==> config.mk <==
export PLATFORM = asap7
export DESIGN_NAME = multicycle_ctrl
export DESIGN_NICKNAME = d
export VERILOG_FILES = /design/src/rtl/multicycle_ctrl.sv
export SDC_FILE = /design/constraint.sdc
export NUM_CORES = 1
export LEC_CHECK = 0
export ABC_CLOCK_PERIOD_IN_PS = 363
export BUFFER_PORTS_ARGS = -buffer_cell BUFx3_ASAP7_75t_R
export CAP_MARGIN = 20
export CORE_MARGIN = 2
export CORE_UTILIZATION = 58
export CORNER = BC
export CTS_BUF_LIST = BUFx8_ASAP7_75t_R
export DETAILED_ROUTE_END_ITERATION = 8
export HOLD_SLACK_MARGIN = 5.0
export PLACE_DENSITY = 0.94
export SYNTH_ARGS = -nofsm -noshare
export SYNTH_HDL_FRONTEND = slang
export SYNTH_SLANG_ARGS = --single-unit
==> constraint.sdc <==
# times in ps, capacitances in fF
create_clock -name clk -period 363 [get_ports clk]
set_input_delay 36.3 -clock clk [delete_from_list [all_inputs] [get_ports clk]]
set_output_delay 36.3 -clock clk [all_outputs]
set_load 2 [all_outputs]
==> src/rtl/multicycle_ctrl.sv <==
// Multicycle RV32I control FSM: fetch over req/gnt, decode, exec, mem, writeback; optional CTRL_PERF_CNT_EN retire counter.
// Latency: BRANCH 3, STORE 4, OP/OP-IMM/JALR 4, LOAD 5 cycles with zero-wait grants; each extra wait cycle adds one.
// Backpressure: imem_req/dmem_req hold until their gnt; MAX_WAIT ungranted cycles raise sticky bus_err and park in TRAP.
module multicycle_ctrl #(
   parameter int unsigned MAX_WAIT = 255
) (
   input  logic        clk,
   input  logic        rst_n,
   output logic        imem_req,
   input  logic        imem_gnt,
   input  logic [31:0] imem_rdata,
   output logic [31:0] ir_q,
   input  logic        br_taken,
   output logic        alu_src_b,
   output logic [3:0]  alu_op,
   output logic        dmem_req,
   output logic        dmem_we,
   input  logic        dmem_gnt,
   output logic        rf_we,
   output logic [1:0]  wb_sel,
   output logic        pc_we,
   output logic [1:0]  pc_sel,
   output logic        illegal,
   output logic        bus_err,
`ifdef CTRL_PERF_CNT_EN
   output logic [31:0] retire_cnt,
`endif
   output logic [2:0]  state_o
);

   typedef enum logic [2:0] {
      S_FETCH  = 3'd0,
      S_DECODE = 3'd1,
      S_EXEC   = 3'd2,
      S_MEM    = 3'd3,
      S_WB     = 3'd4,
      S_TRAP   = 3'd5
   } state_t;

   localparam logic [6:0] OPC_LOAD   = 7'b0000011;
   localparam logic [6:0] OPC_OPIMM  = 7'b0010011;
   localparam logic [6:0] OPC_STORE  = 7'b0100011;
   localparam logic [6:0] OPC_BRANCH = 7'b1100011;
   localparam logic [6:0] OPC_JALR   = 7'b1100111;
   localparam logic [6:0] OPC_OP     = 7'b0110011;

   localparam int WW = (MAX_WAIT > 1) ? $clog2(MAX_WAIT + 1) : 1;
   localparam logic [WW-1:0] WAIT_LAST = WW'(MAX_WAIT - 1);

   state_t        state;
   logic [WW-1:0] wait_q;
   logic          run_q;

   logic [6:0] opcode;
   logic [2:0] funct3;
   logic [6:0] funct7;
   logic       is_load, is_opimm, is_store, is_branch, is_jalr, is_op;
   logic       legal;
   logic       waiting;
   logic       timeout;

   assign opcode = ir_q[6:0];
   assign funct3 = ir_q[14:12];
   assign funct7 = ir_q[31:25];

   assign is_load   = (opcode == OPC_LOAD);
   assign is_opimm  = (opcode == OPC_OPIMM);
   assign is_store  = (opcode == OPC_STORE);
   assign is_branch = (opcode == OPC_BRANCH);
   assign is_jalr   = (opcode == OPC_JALR);
   assign is_op     = (opcode == OPC_OP);

   // R-type accepts funct7 0000000 for all funct3, 0100000 only for SUB and SRA
   always_comb begin
      legal = is_load | is_opimm | is_store | is_branch | is_jalr | is_op;
      if (is_op) begin
         if (funct7 == 7'b0100000) begin
            legal = (funct3 == 3'b000) || (funct3 == 3'b101);
         end else if (funct7 != 7'b0000000) begin
            legal = 1'b0;
         end
      end
   end

   assign waiting = (imem_req && !imem_gnt) || (dmem_req && !dmem_gnt);
   assign timeout = (MAX_WAIT != 0) && waiting && (wait_q == WAIT_LAST);

   always_ff @(posedge clk or negedge rst_n) begin
      if (!rst_n) begin
         state   <= S_FETCH;
         ir_q    <= 32'h0;
         wait_q  <= '0;
         illegal <= 1'b0;
         bus_err <= 1'b0;
         run_q   <= 1'b0;
      end else begin
         run_q <= 1'b1;
         unique case (state)
            S_FETCH: begin
               if (imem_req) begin
                  if (imem_gnt) begin
                     ir_q  <= imem_rdata;
                     state <= S_DECODE;
                  end else if (timeout) begin
                     bus_err <= 1'b1;
                     state   <= S_TRAP;
                  end else begin
                     wait_q <= wait_q + 1'b1;
                  end
               end
            end
            S_DECODE: begin
               if (!legal) begin
                  illegal <= 1'b1;
                  state   <= S_TRAP;
               end else begin
                  state <= S_EXEC;
               end
            end
            S_EXEC: begin
               if (is_branch) begin
                  wait_q <= '0;
                  state  <= S_FETCH;
               end else if (is_load || is_store) begin
                  wait_q <= '0;
                  state  <= S_MEM;
               end else begin
                  state <= S_WB;
               end
            end
            S_MEM: begin
               if (dmem_gnt) begin
                  if (is_store) begin
                     wait_q <= '0;
                     state  <= S_FETCH;
                  end else begin
                     state <= S_WB;
                  end
               end else if (timeout) begin
                  bus_err <= 1'b1;
                  state   <= S_TRAP;
               end else begin
                  wait_q <= wait_q + 1'b1;
               end
            end
            S_WB: begin
               wait_q <= '0;
               state  <= S_FETCH;
            end
            S_TRAP: state <= S_TRAP;
            default: state <= S_TRAP;
         endcase
      end
   end

   // run_q keeps the fetch request low until the first edge after reset release
   assign imem_req = (state == S_FETCH) && run_q;
   assign dmem_req = (state == S_MEM);
   assign dmem_we  = (state == S_MEM) && is_store;
   assign rf_we    = (state == S_WB);
   assign state_o  = state;

   always_comb begin
      wb_sel = 2'b00;
      if (state == S_WB) begin
         if (is_jalr) begin
            wb_sel = 2'b10;
         end else if (is_load) begin
            wb_sel = 2'b01;
         end
      end
   end

   always_comb begin
      pc_we  = 1'b0;
      pc_sel = 2'b00;
      unique case (state)
         S_EXEC: begin
            if (is_branch) begin
               pc_we  = 1'b1;
               pc_sel = {1'b0, br_taken};
            end
         end
         S_MEM: pc_we = is_store && dmem_gnt;
         S_WB: begin
            pc_we  = 1'b1;
            pc_sel = is_jalr ? 2'b10 : 2'b00;
         end
         default: begin
            pc_we  = 1'b0;
            pc_sel = 2'b00;
         end
      endcase
   end

   // shift-immediates carry the arithmetic/logical select in funct7[5] just like R-type
   always_comb begin
      alu_src_b = !(is_op || is_branch);
      alu_op    = 4'b0000;
      if (is_branch) begin
         alu_op = 4'b1000;
      end else if (is_op || (is_opimm && funct3 == 3'b101)) begin
         alu_op = {funct7[5], funct3};
      end else if (is_opimm) begin
         alu_op = {1'b0, funct3};
      end
   end

`ifdef CTRL_PERF_CNT_EN
   always_ff @(posedge clk or negedge rst_n) begin
      if (!rst_n) begin
         retire_cnt <= 32'h0;
      end else if (pc_we) begin
         retire_cnt <= retire_cnt + 32'd1;
      end
   end
`endif

endmodule
==> metrics.cfg, run 1 <==
[run_status]
status = completed

[run]
max_cap_viol_count = 0

[yosys]
syn_inst = 258
synth.distinct_cells = 35
seq_area_frac_synth_pct = 48.9
synth_seq_cells = 46
synthFlopType = DFFASRHQNx1
synth_area_um2 = 35.7
yosysWarnings = 1
synthTopCellsByArea = DFFASRHQNx1 49%, AO21x1 9.6%, AND3x1 9.3%, INVx1 4.7%, OA211x2 2.9%
yosysMostFrequentCell = DFFASRHQNx1
synth_area_per_cell_um2 = 0.138
synth_top_area_cell = DFFASRHQNx1
async_reset_ff_share_pct = 100
synth.top_cell.area_share_pct = 48.9
synthTopCellsByCount = 46 x DFFASRHQNx1, 39 x AO21x1, 38 x AND3x1, 38 x INVx1, 12 x BUFx2

[layout]
n_antenna_cell = 0
area_growth_pct = 30.1
final_nets = 419
stdcell_area_um2 = 46.4
drive_gt1_share_pct = 34.8

[worst_setup_path]
r2r_cells = 6
required_ps = 327
path_class = reg -> out
r2r_end = wait_q[7]
r2r_start = state_o[1]
slowest_stage = DFFASRHQNx1
startpoint_type = flop
critPathMaxFanout = 6
end_kind = primary output
r2r_slack_ps = 121
cpPeakStageDelay_ps = 50
crit_chain = INVx2, OR5x1, OR2x2, AND2x2, AOI22x1, BUFx3
critPathArrivalTime_ps = 218

[sta]
hold_violations = 0
finalSetupViolCount = 0
max_freq_mhz = 3930
min_period_over_period_pct = 70.1
finalSetupTns_ps = 0
slew-limit-headroom_pct = 45.9
min_period_ps = 255
rsz0062_at_grt = no
fin_skew_ps = 2.30
tightestPinTransition_ps = 173
final_max_slew_viol_count = 0

[grt]
grt_max_degree = 47
grt.overflow.total = 0
track_usage_pct = 7.54
grt_pass1_vias = 2775
grt_pass1_wl_um = 1360

[drt]
wl_per_cell_um = 1.97
route.detailed.drc = 0
drtIter0Drc = 69
vias = 2819
first_pass_iters = 4
drt-total-wl_um = 863
drtAntennaViolNets = 0
routed_via_density = 6.44

[floorplan]
start_util_pct = 60.7
die_area_um2 = 140
num_io_pins = 88
num_rows = 28
core_um2 = 58.8
die_h_um = 11.8
die_w_um = 11.8

[power_and_ir_drop]
p_leak_nw = 26.9
p_per_area_nw_per_um2 = 5590
max-vdd-ir-drop_uv = 2300

[cts]
cts.repair.resized = 0
postCtsHoldBufs = 0
cts-root-buf = BUFx8
cts_made_buffers = 5
ctsLongestPathBuffers = 2
cts_setup_buffers = 0
numClockSinks = 46
clock_latency_ps = 37
cts_tree = built
htreeDepth = 2
clkSlewWorstSetupHoldPaths_ps = 12

[hold_path]
holdCritPathClass = in -> async

[placement]
placedInstanceArea_um2 = 45.4
numPortBuffers = 87
place_hpwl_um = 680
globalplace.congestion = 0.588

[critical path, delay by kind of cell (launching register included)]
kind | cells | cell delay (ps)
AOI/OAI and AO/OA | 1 | 11
buffers and inverters | 2 | 31
DFF | 1 | 50
and+or+nand+nor | 3 | 89
[registers in the layout, indices dropped and copies added (netlist names)]
name	cells
illegal	1
ir_q	32
bus_err	1
run_q	1
wait_q	8
state_o	3
[cell type report]
class	instances	area, um^2
flip-flops and latches	46	17.4
multi-input cells	152	14.6
fillers	274	12.4
repair buffers	88	7.70
tie cells	47	2.06
inverters	42	1.95
well taps	56	1.63
clock buffers	5	0.875
clock inverters	2	0.131
[per-layer routing]
layer  GRT usage, %  up-vias  routed length (um)  share of wire (%)
M1                -     1071                   -                  -
M2             14.0     1436                 248                 29
M3             15.5      251                 419                 49
M4             4.48       61                 128                 15
M5             3.03        0                  67                7.8
M6                0        0                   0                  0
M7                0        -                   0                  0
[worst max-delay path by stage]
stage          startpoint         to  depth (start not counted)
2_1_floorplan  state_o[1]  wait_q[7]                          9
3_3_place_gp   state_o[2]  wait_q[7]                          5
3_5_place_dp   state_o[1]  wait_q[7]                          6
4_1_cts           ir_q[6]  alu_op[3]                          6
5_1_grt           ir_q[6]  alu_op[3]                          6
6_report          ir_q[6]  alu_op[3]                          6
[stage by stage]
stage	hold slack, ps	total power (W)	utilization, %	instances	setup slack [ps]
3_5_place_dp	37.3	0.000135	77.2	431	126
3_3_place_gp	37.4	0.000135	77.2	431	130
4_1_cts	12.7	0.000260	78.9	438	109
5_1_grt	9.69	0.000267	78.9	438	103
6_report	7.49	0.000259	78.9	438	108
2_1_floorplan	19.4	0.000120	-	304	134
[cells by family (layout without fill, tap and decap cells)]
family | Yosys count | in the layout | synth area share, %
AND/OR/NAND/NOR | 84 | 84 | 21.7
AO/OA/AOI/OAI | 67 | 67 | 18.9
flip-flops | 46 | 46 | 48.9
XOR/XNOR | 1 | 1 | 0.450
other | 1 | 47 | 0.123
buffers and inverters | 59 | 137 | 9.98
[cell usage in the layout, fill, tap and decap left out, types with 6 or more instances in the layout]
| cell | count |
|---|---|
| BUFx3 | 88 |
| DFFASRHQNx1 | 46 |
| OAI21x1 | 8 |
| NAND2x1 | 7 |
| TIEHIx1 | 47 |
| AND3x1 | 38 |
| INVx1 | 39 |
| OA211x2 | 9 |
| OA21x2 | 6 |
| AO21x1 | 39 |
| AND2x2 | 8 |
[where the power goes]
part / switching, W / internal [W] / total, W
Combinational: 0.0000135 / 0.0000103 / 0.0000238
Clock: 0.0000615 / 0.0000649 / 0.000126
Sequential: 0.000000371 / 0.000109 / 0.000109
Total: 0.0000754 / 0.000184 / 0.000259
Note: power is estimated with default switching activity, not from simulation.
==> run 2: changes to the inputs <==
==> config.mk (replaced) <==
export PLATFORM = asap7
export DESIGN_NAME = multicycle_ctrl
export DESIGN_NICKNAME = d
export VERILOG_FILES = /design/src/rtl/multicycle_ctrl.sv
export SDC_FILE = /design/constraint.sdc
export NUM_CORES = 1
export LEC_CHECK = 0
export ABC_CLOCK_PERIOD_IN_PS = 260
export BUFFER_PORTS_ARGS = -buffer_cell BUFx3_ASAP7_75t_R
export CAP_MARGIN = 20
export CORE_MARGIN = 2
export CORE_UTILIZATION = 54
export CORNER = BC
export CTS_BUF_LIST = BUFx8_ASAP7_75t_R
export DETAILED_ROUTE_END_ITERATION = 8
export HOLD_SLACK_MARGIN = 5.0
export PLACE_DENSITY = 0.89
export SYNTH_ARGS = -nofsm -noshare
export SYNTH_HDL_FRONTEND = slang
export SYNTH_SLANG_ARGS = --single-unit
==> constraint.sdc (replaced) <==
# times in ps, capacitances in fF
create_clock -name clk -period 260 [get_ports clk]
set_input_delay 26 -clock clk [delete_from_list [all_inputs] [get_ports clk]]
set_output_delay 26 -clock clk [all_outputs]
set_load 2 [all_outputs]
==> run 2 against run 1 <==
Against the previous run: first-iteration DRC count up 94%; global-route usage down 0.44 points; critical path depth unchanged; worst hold slack better by 0.83 ps; core utilization down 4.0 points; critical path type unchanged; largest cell class unchanged.
==> metrics.cfg, run 2 (synthesized netlist as in run 1, its figures left out) <==
[worst_setup_path]
crit_end = alu_op[3]
crit_start = ir_q[6]
r2r_cells = 6
startpoint_type = flop
critPathMaxFanout = 6
critPathArrivalTime_ps = 218
end_kind = primary output
r2r_end = wait_q[7]
required_ps = 234
r2r_slack_ps = 23
path_class = reg -> out
r2r_start = state_o[1]

[drt]
wl_m2_um = 258
drtIter0Drc = 134
wl_m3_um = 394
wl_per_cell_um = 1.94
vias = 2923
m4_length_um = 158
first_pass_iters = 4
route.detailed.drc = 0
routed_via_density = 6.52
drtAntennaViolNets = 0
drt-total-wl_um = 867

[cts]
numClockSinks = 46
ctsLongestPathBuffers = 2
cts_made_buffers = 5
cts-root-buf = BUFx8
cts.repair.resized = 0
clkSlewWorstSetupHoldPaths_ps = 13
htreeDepth = 2
clock_latency_ps = 37
cts_tree = built
cts_setup_buffers = 0

[layout]
drive_gt1_share_pct = 36.4
seq_area_um2 = 17.4
regMostFlops = ir_q
stdcell_area_um2 = 47.2
layout_commonest_cell = BUFx3
fill_cells = 323
layout_common_cells = 93 x BUFx3, 47 x TIEHIx1, 46 x DFFASRHQNx1
final_nets = 427
n_antenna_cell = 0
stdcell_count = 448
multiInputGateArea_um2 = 14.6
largest_register_ffs = 32
area_growth_pct = 32.5

[floorplan]
num_io_pins = 88
start_util_pct = 56.6
die_w_um = 12.1
die_h_um = 12.1
num_rows = 29
die_area_um2 = 147
core_um2 = 63.0

[sta]
final_max_slew_viol_count = 0
hold_violations = 0
tightestPinTransition_ps = 112
min_period_over_period_pct = 93.9
finalSetupTns_ps = 0
max_freq_mhz = 4100
slew-limit-headroom_pct = 65.1
rsz0062_at_grt = no
finalSetupViolCount = 0
hold_ws_ps = 8.32
fin_skew_ps = 1.77
min_period_ps = 244

[grt]
grt_pass1_wl_um = 1360
grt_pass1_vias = 2794
grt_max_degree = 47
grt.overflow.total = 0
track_usage_pct = 7.10

[power_and_ir_drop]
power_w = 0.000380
p_per_area_nw_per_um2 = 8050
p_leak_nw = 27.8
max-vdd-ir-drop_uv = 3100

[placement]
placedInstanceArea_um2 = 45.9
dp_cells = 438
place_hpwl_um = 686
globalplace.congestion = 0.571
numPortBuffers = 87

[hold_path]
holdCritPathClass = in -> reg
min_from = imem_rdata[9]

[run]
max_cap_viol_count = 0

[run_status]
status = completed

[run 2: cell count changes in the layout (fill, tap and decap cells not counted), sizes merged]
cell,before,now
BUF,93,102
INV,44,43
[run 2: layer usage]
metal | GRT usage (%) | vias up
M7 | 0 | -
M1 | - | 1087
M5 | 3.07 | 2
M4 | 5.85 | 56
M2 | 12.9 | 1520
M6 | 0 | 0
M3 | 13.3 | 258
[run 2: through the flow]
stage	util [%]	setup slack, ps
5_1_grt	75.0	9.62
3_3_place_gp	72.9	31.7
6_report	75.0	16.0
3_5_place_dp	72.9	26.8
4_1_cts	75.0	16.6
2_1_floorplan	-	31.1
[run 2: worst max-delay path, cell delays in order (launching register included)]
cell,delay (ps)
DFFASRHQNx1,50
INVx2,14
OR5x1,48
OR2x2,24
AND2x2,16
AOI22x1,11
BUFx3,17
[run 2: power breakdown]
| group | leakage (nW) | internal, W | total [W] | switching, W |
|---|---|---|---|---|
| registers | 4.69 | 0.000152 | 0.000152 | 0.000000459 |
| logic | 22.1 | 0.0000155 | 0.0000347 | 0.0000192 |
| clock network | 0.962 | 0.000107 | 0.000193 | 0.0000869 |
[run 2: area by class of cell]
cell class | instances | share of cell area (%)
tie | 47 | 4.35
sequential | 46 | 36.9
multi-input combinational | 152 | 31.0
clock buffer | 6 | 2.22
tap | 58 | 3.58
inverter | 42 | 4.14
clock inverter | 1 | 0.154
timing repair buffer | 96 | 17.7
[run 2: worst min-delay path by stage]
stage	to	slack, ps	cells past startpoint
floorplan	bus_err	9	0
global placement	illegal	37	1
detailed placement	illegal	37	1
CTS	ir_q[28]	8	3
global route	ir_q[29]	8	3
finish	ir_q[9]	8	3
[run 2: timing repair]
item,CTS,global route
endpoints found under the hold margin,11,0
endpoints found under the setup margin,0,0
hold buffers,3,0
==> run 3: changes to the inputs <==
--- a/config.mk
+++ b/config.mk
@@ -8,11 +8,12 @@
 export ABC_CLOCK_PERIOD_IN_PS = 260
 export BUFFER_PORTS_ARGS = -buffer_cell BUFx3_ASAP7_75t_R
 export CAP_MARGIN = 20
-export CORE_MARGIN = 2
+export CORE_MARGIN = 2.5
 export CORE_UTILIZATION = 54
 export CORNER = BC
 export CTS_BUF_LIST = BUFx8_ASAP7_75t_R
 export DETAILED_ROUTE_END_ITERATION = 8
+export GPL_ROUTABILITY_DRIVEN = 0
 export HOLD_SLACK_MARGIN = 5.0
 export PLACE_DENSITY = 0.89
 export SYNTH_ARGS = -nofsm -noshare
==> constraint.sdc (replaced) <==
# times in ps, capacitances in fF
create_clock -name clk -period 260 [get_ports clk]
set_input_delay 26 -clock clk [delete_from_list [all_inputs] [get_ports clk]]
set_output_delay 26 -clock clk [all_outputs]
set_load 5 [all_outputs]
==> run 3 against run 2 <==
Against the previous run: cell area grew 0.28%; clock power is 2% lower; clock skew up 0.73 ps; total power fell by 1.1%; maximum frequency fell by 2.3%; critical path depth shrank 1; first-iteration DRC count shrank 8.2%; combinational power rose by 1%; die area grew 17%; register-to-register slack improved by 4 ps; largest cell class unchanged.
==> metrics.cfg, run 3 (synthesized netlist as in run 1, its figures left out) <==
[worst_setup_path]
critPathMaxFanout = 33
critPathArrivalTime_ps = 224
r2r_start = state_o[0]
required_ps = 234
path_class = reg -> out
r2r_cells = 6
end_kind = primary output
r2r_end = wait_q[7]
startpoint_type = flop
r2r_slack_ps = 27

[layout]
stdcell_area_um2 = 47.4
layout_commonest_cell = BUFx3
area_growth_pct = 32.8
n_antenna_cell = 0
layout_common_cells = 93 x BUFx3, 47 x TIEHIx1, 46 x DFFASRHQNx1
largest_register_ffs = 32
regMostFlops = ir_q
final_nets = 428
drive_gt1_share_pct = 36.7

[sta]
tightestPinTransition_ps = 115
finalSetupViolCount = 0
rsz0062_at_grt = no
max_freq_mhz = 4010
min_period_over_period_pct = 96.0
slew-limit-headroom_pct = 64.0
fin_skew_ps = 2.50
hold_violations = 0
finalSetupTns_ps = 0
final_max_slew_viol_count = 0
min_period_ps = 250
hold_ws_ps = 7.13

[floorplan]
num_io_pins = 88
die_area_um2 = 172
num_rows = 29
start_util_pct = 56.6
die_h_um = 13.1
die_w_um = 13.1
core_um2 = 63.0

[power_and_ir_drop]
p_leak_nw = 28.0
max-vdd-ir-drop_uv = 2950
power_w = 0.000376
p_per_area_nw_per_um2 = 7940

[cts]
cts_made_buffers = 5
cts_tree = built
htreeDepth = 2
numClockSinks = 46
cts_setup_buffers = 0
clkSlewWorstSetupHoldPaths_ps = 15
ctsLongestPathBuffers = 2
cts-root-buf = BUFx8
clock_latency_ps = 38

[drt]
wl_m2_um = 262
drt-total-wl_um = 912
wl_m3_um = 394
drtIter0Drc = 123
drtAntennaViolNets = 0
vias = 2907
first_pass_iters = 4
route.detailed.drc = 0
routed_via_density = 6.46
m4_length_um = 190
wl_per_cell_um = 2.03

[hold_path]
holdCritPathClass = in -> reg
hold_path_end = ir_q[27]
min_from = imem_rdata[27]
hold_depth = 3

[grt]
grt_pass1_vias = 2778
track_usage_pct = 6.29
grt.overflow.total = 0
grt_max_degree = 47
grt_pass1_wl_um = 1420

[placement]
numPortBuffers = 87
placedInstanceArea_um2 = 46.0
place_hpwl_um = 728

[run]
max_cap_viol_count = 0

[run_status]
status = completed

[run 3: through the flow]
| stage | worst slack [ps] | std cells | util [%] |
|---|---|---|---|
| global route | 1.37 | 450 | 75.2 |
| CTS | 11.0 | 450 | 75.2 |
| detailed placement | 32.6 | 439 | 73.1 |
| global placement | 35.8 | 439 | 73.1 |
| floorplan | 24.5 | 304 | - |
| finish | 10.3 | 450 | 75.2 |
[run 3: worst max-delay path by stage]
stage	from	to	slack, ps	cells after the start
floorplan	state_o[1]	wait_q[7]	25	9
global placement	state_o[0]	wait_q[7]	36	6
global route	ir_q[6]	alu_op[3]	1	6
detailed placement	state_o[0]	wait_q[7]	33	6
finish	state_o[1]	imem_req	10	5
CTS	ir_q[3]	alu_op[3]	11	6
[run 3: final cells by class]
cell class	count	area (um^2)
fill	326	15.6
timing repair buffer	97	8.50
inverter	42	1.95
multi-input combinational	152	14.6
clock buffer	5	0.875
sequential	46	17.4
tap	58	1.69
tie	47	2.06
clock inverter	3	0.233
[run 3: what timing repair did]
item                                   CTS  global route
resized for setup                        0             0
endpoints found under the hold margin    3             0
hold buffers                             3             0
[run 3: worst max-delay path, cell delays in order (launching register included)]
cell and delay [ps]:
DFFASRHQNx1 53, BUFx3 21, AND2x2 20, AND3x1 23, BUFx3 34, BUFx3 26
[run 3: where the power goes]
part / internal [W] / leakage [nW] / total, W / switching (W)
clock: 0.0000937 / 0.924 / 0.000189 / 0.0000953
combinational: 0.0000155 / 22.4 / 0.0000351 / 0.0000196
sequential: 0.000151 / 4.69 / 0.000152 / 0.000000464
total: 0.000261 / 28.0 / 0.000376 / 0.000115
[run 3: metal layers]
metal	vias to the layer above	share of wire (%)	global-route usage, %
M4	47	21	6.08
M2	1519	29	11.1
M1	1090	-	-
M6	0	0.33	0
M7	-	0	0
M5	2	6.8	3.00
M3	249	43	11.1
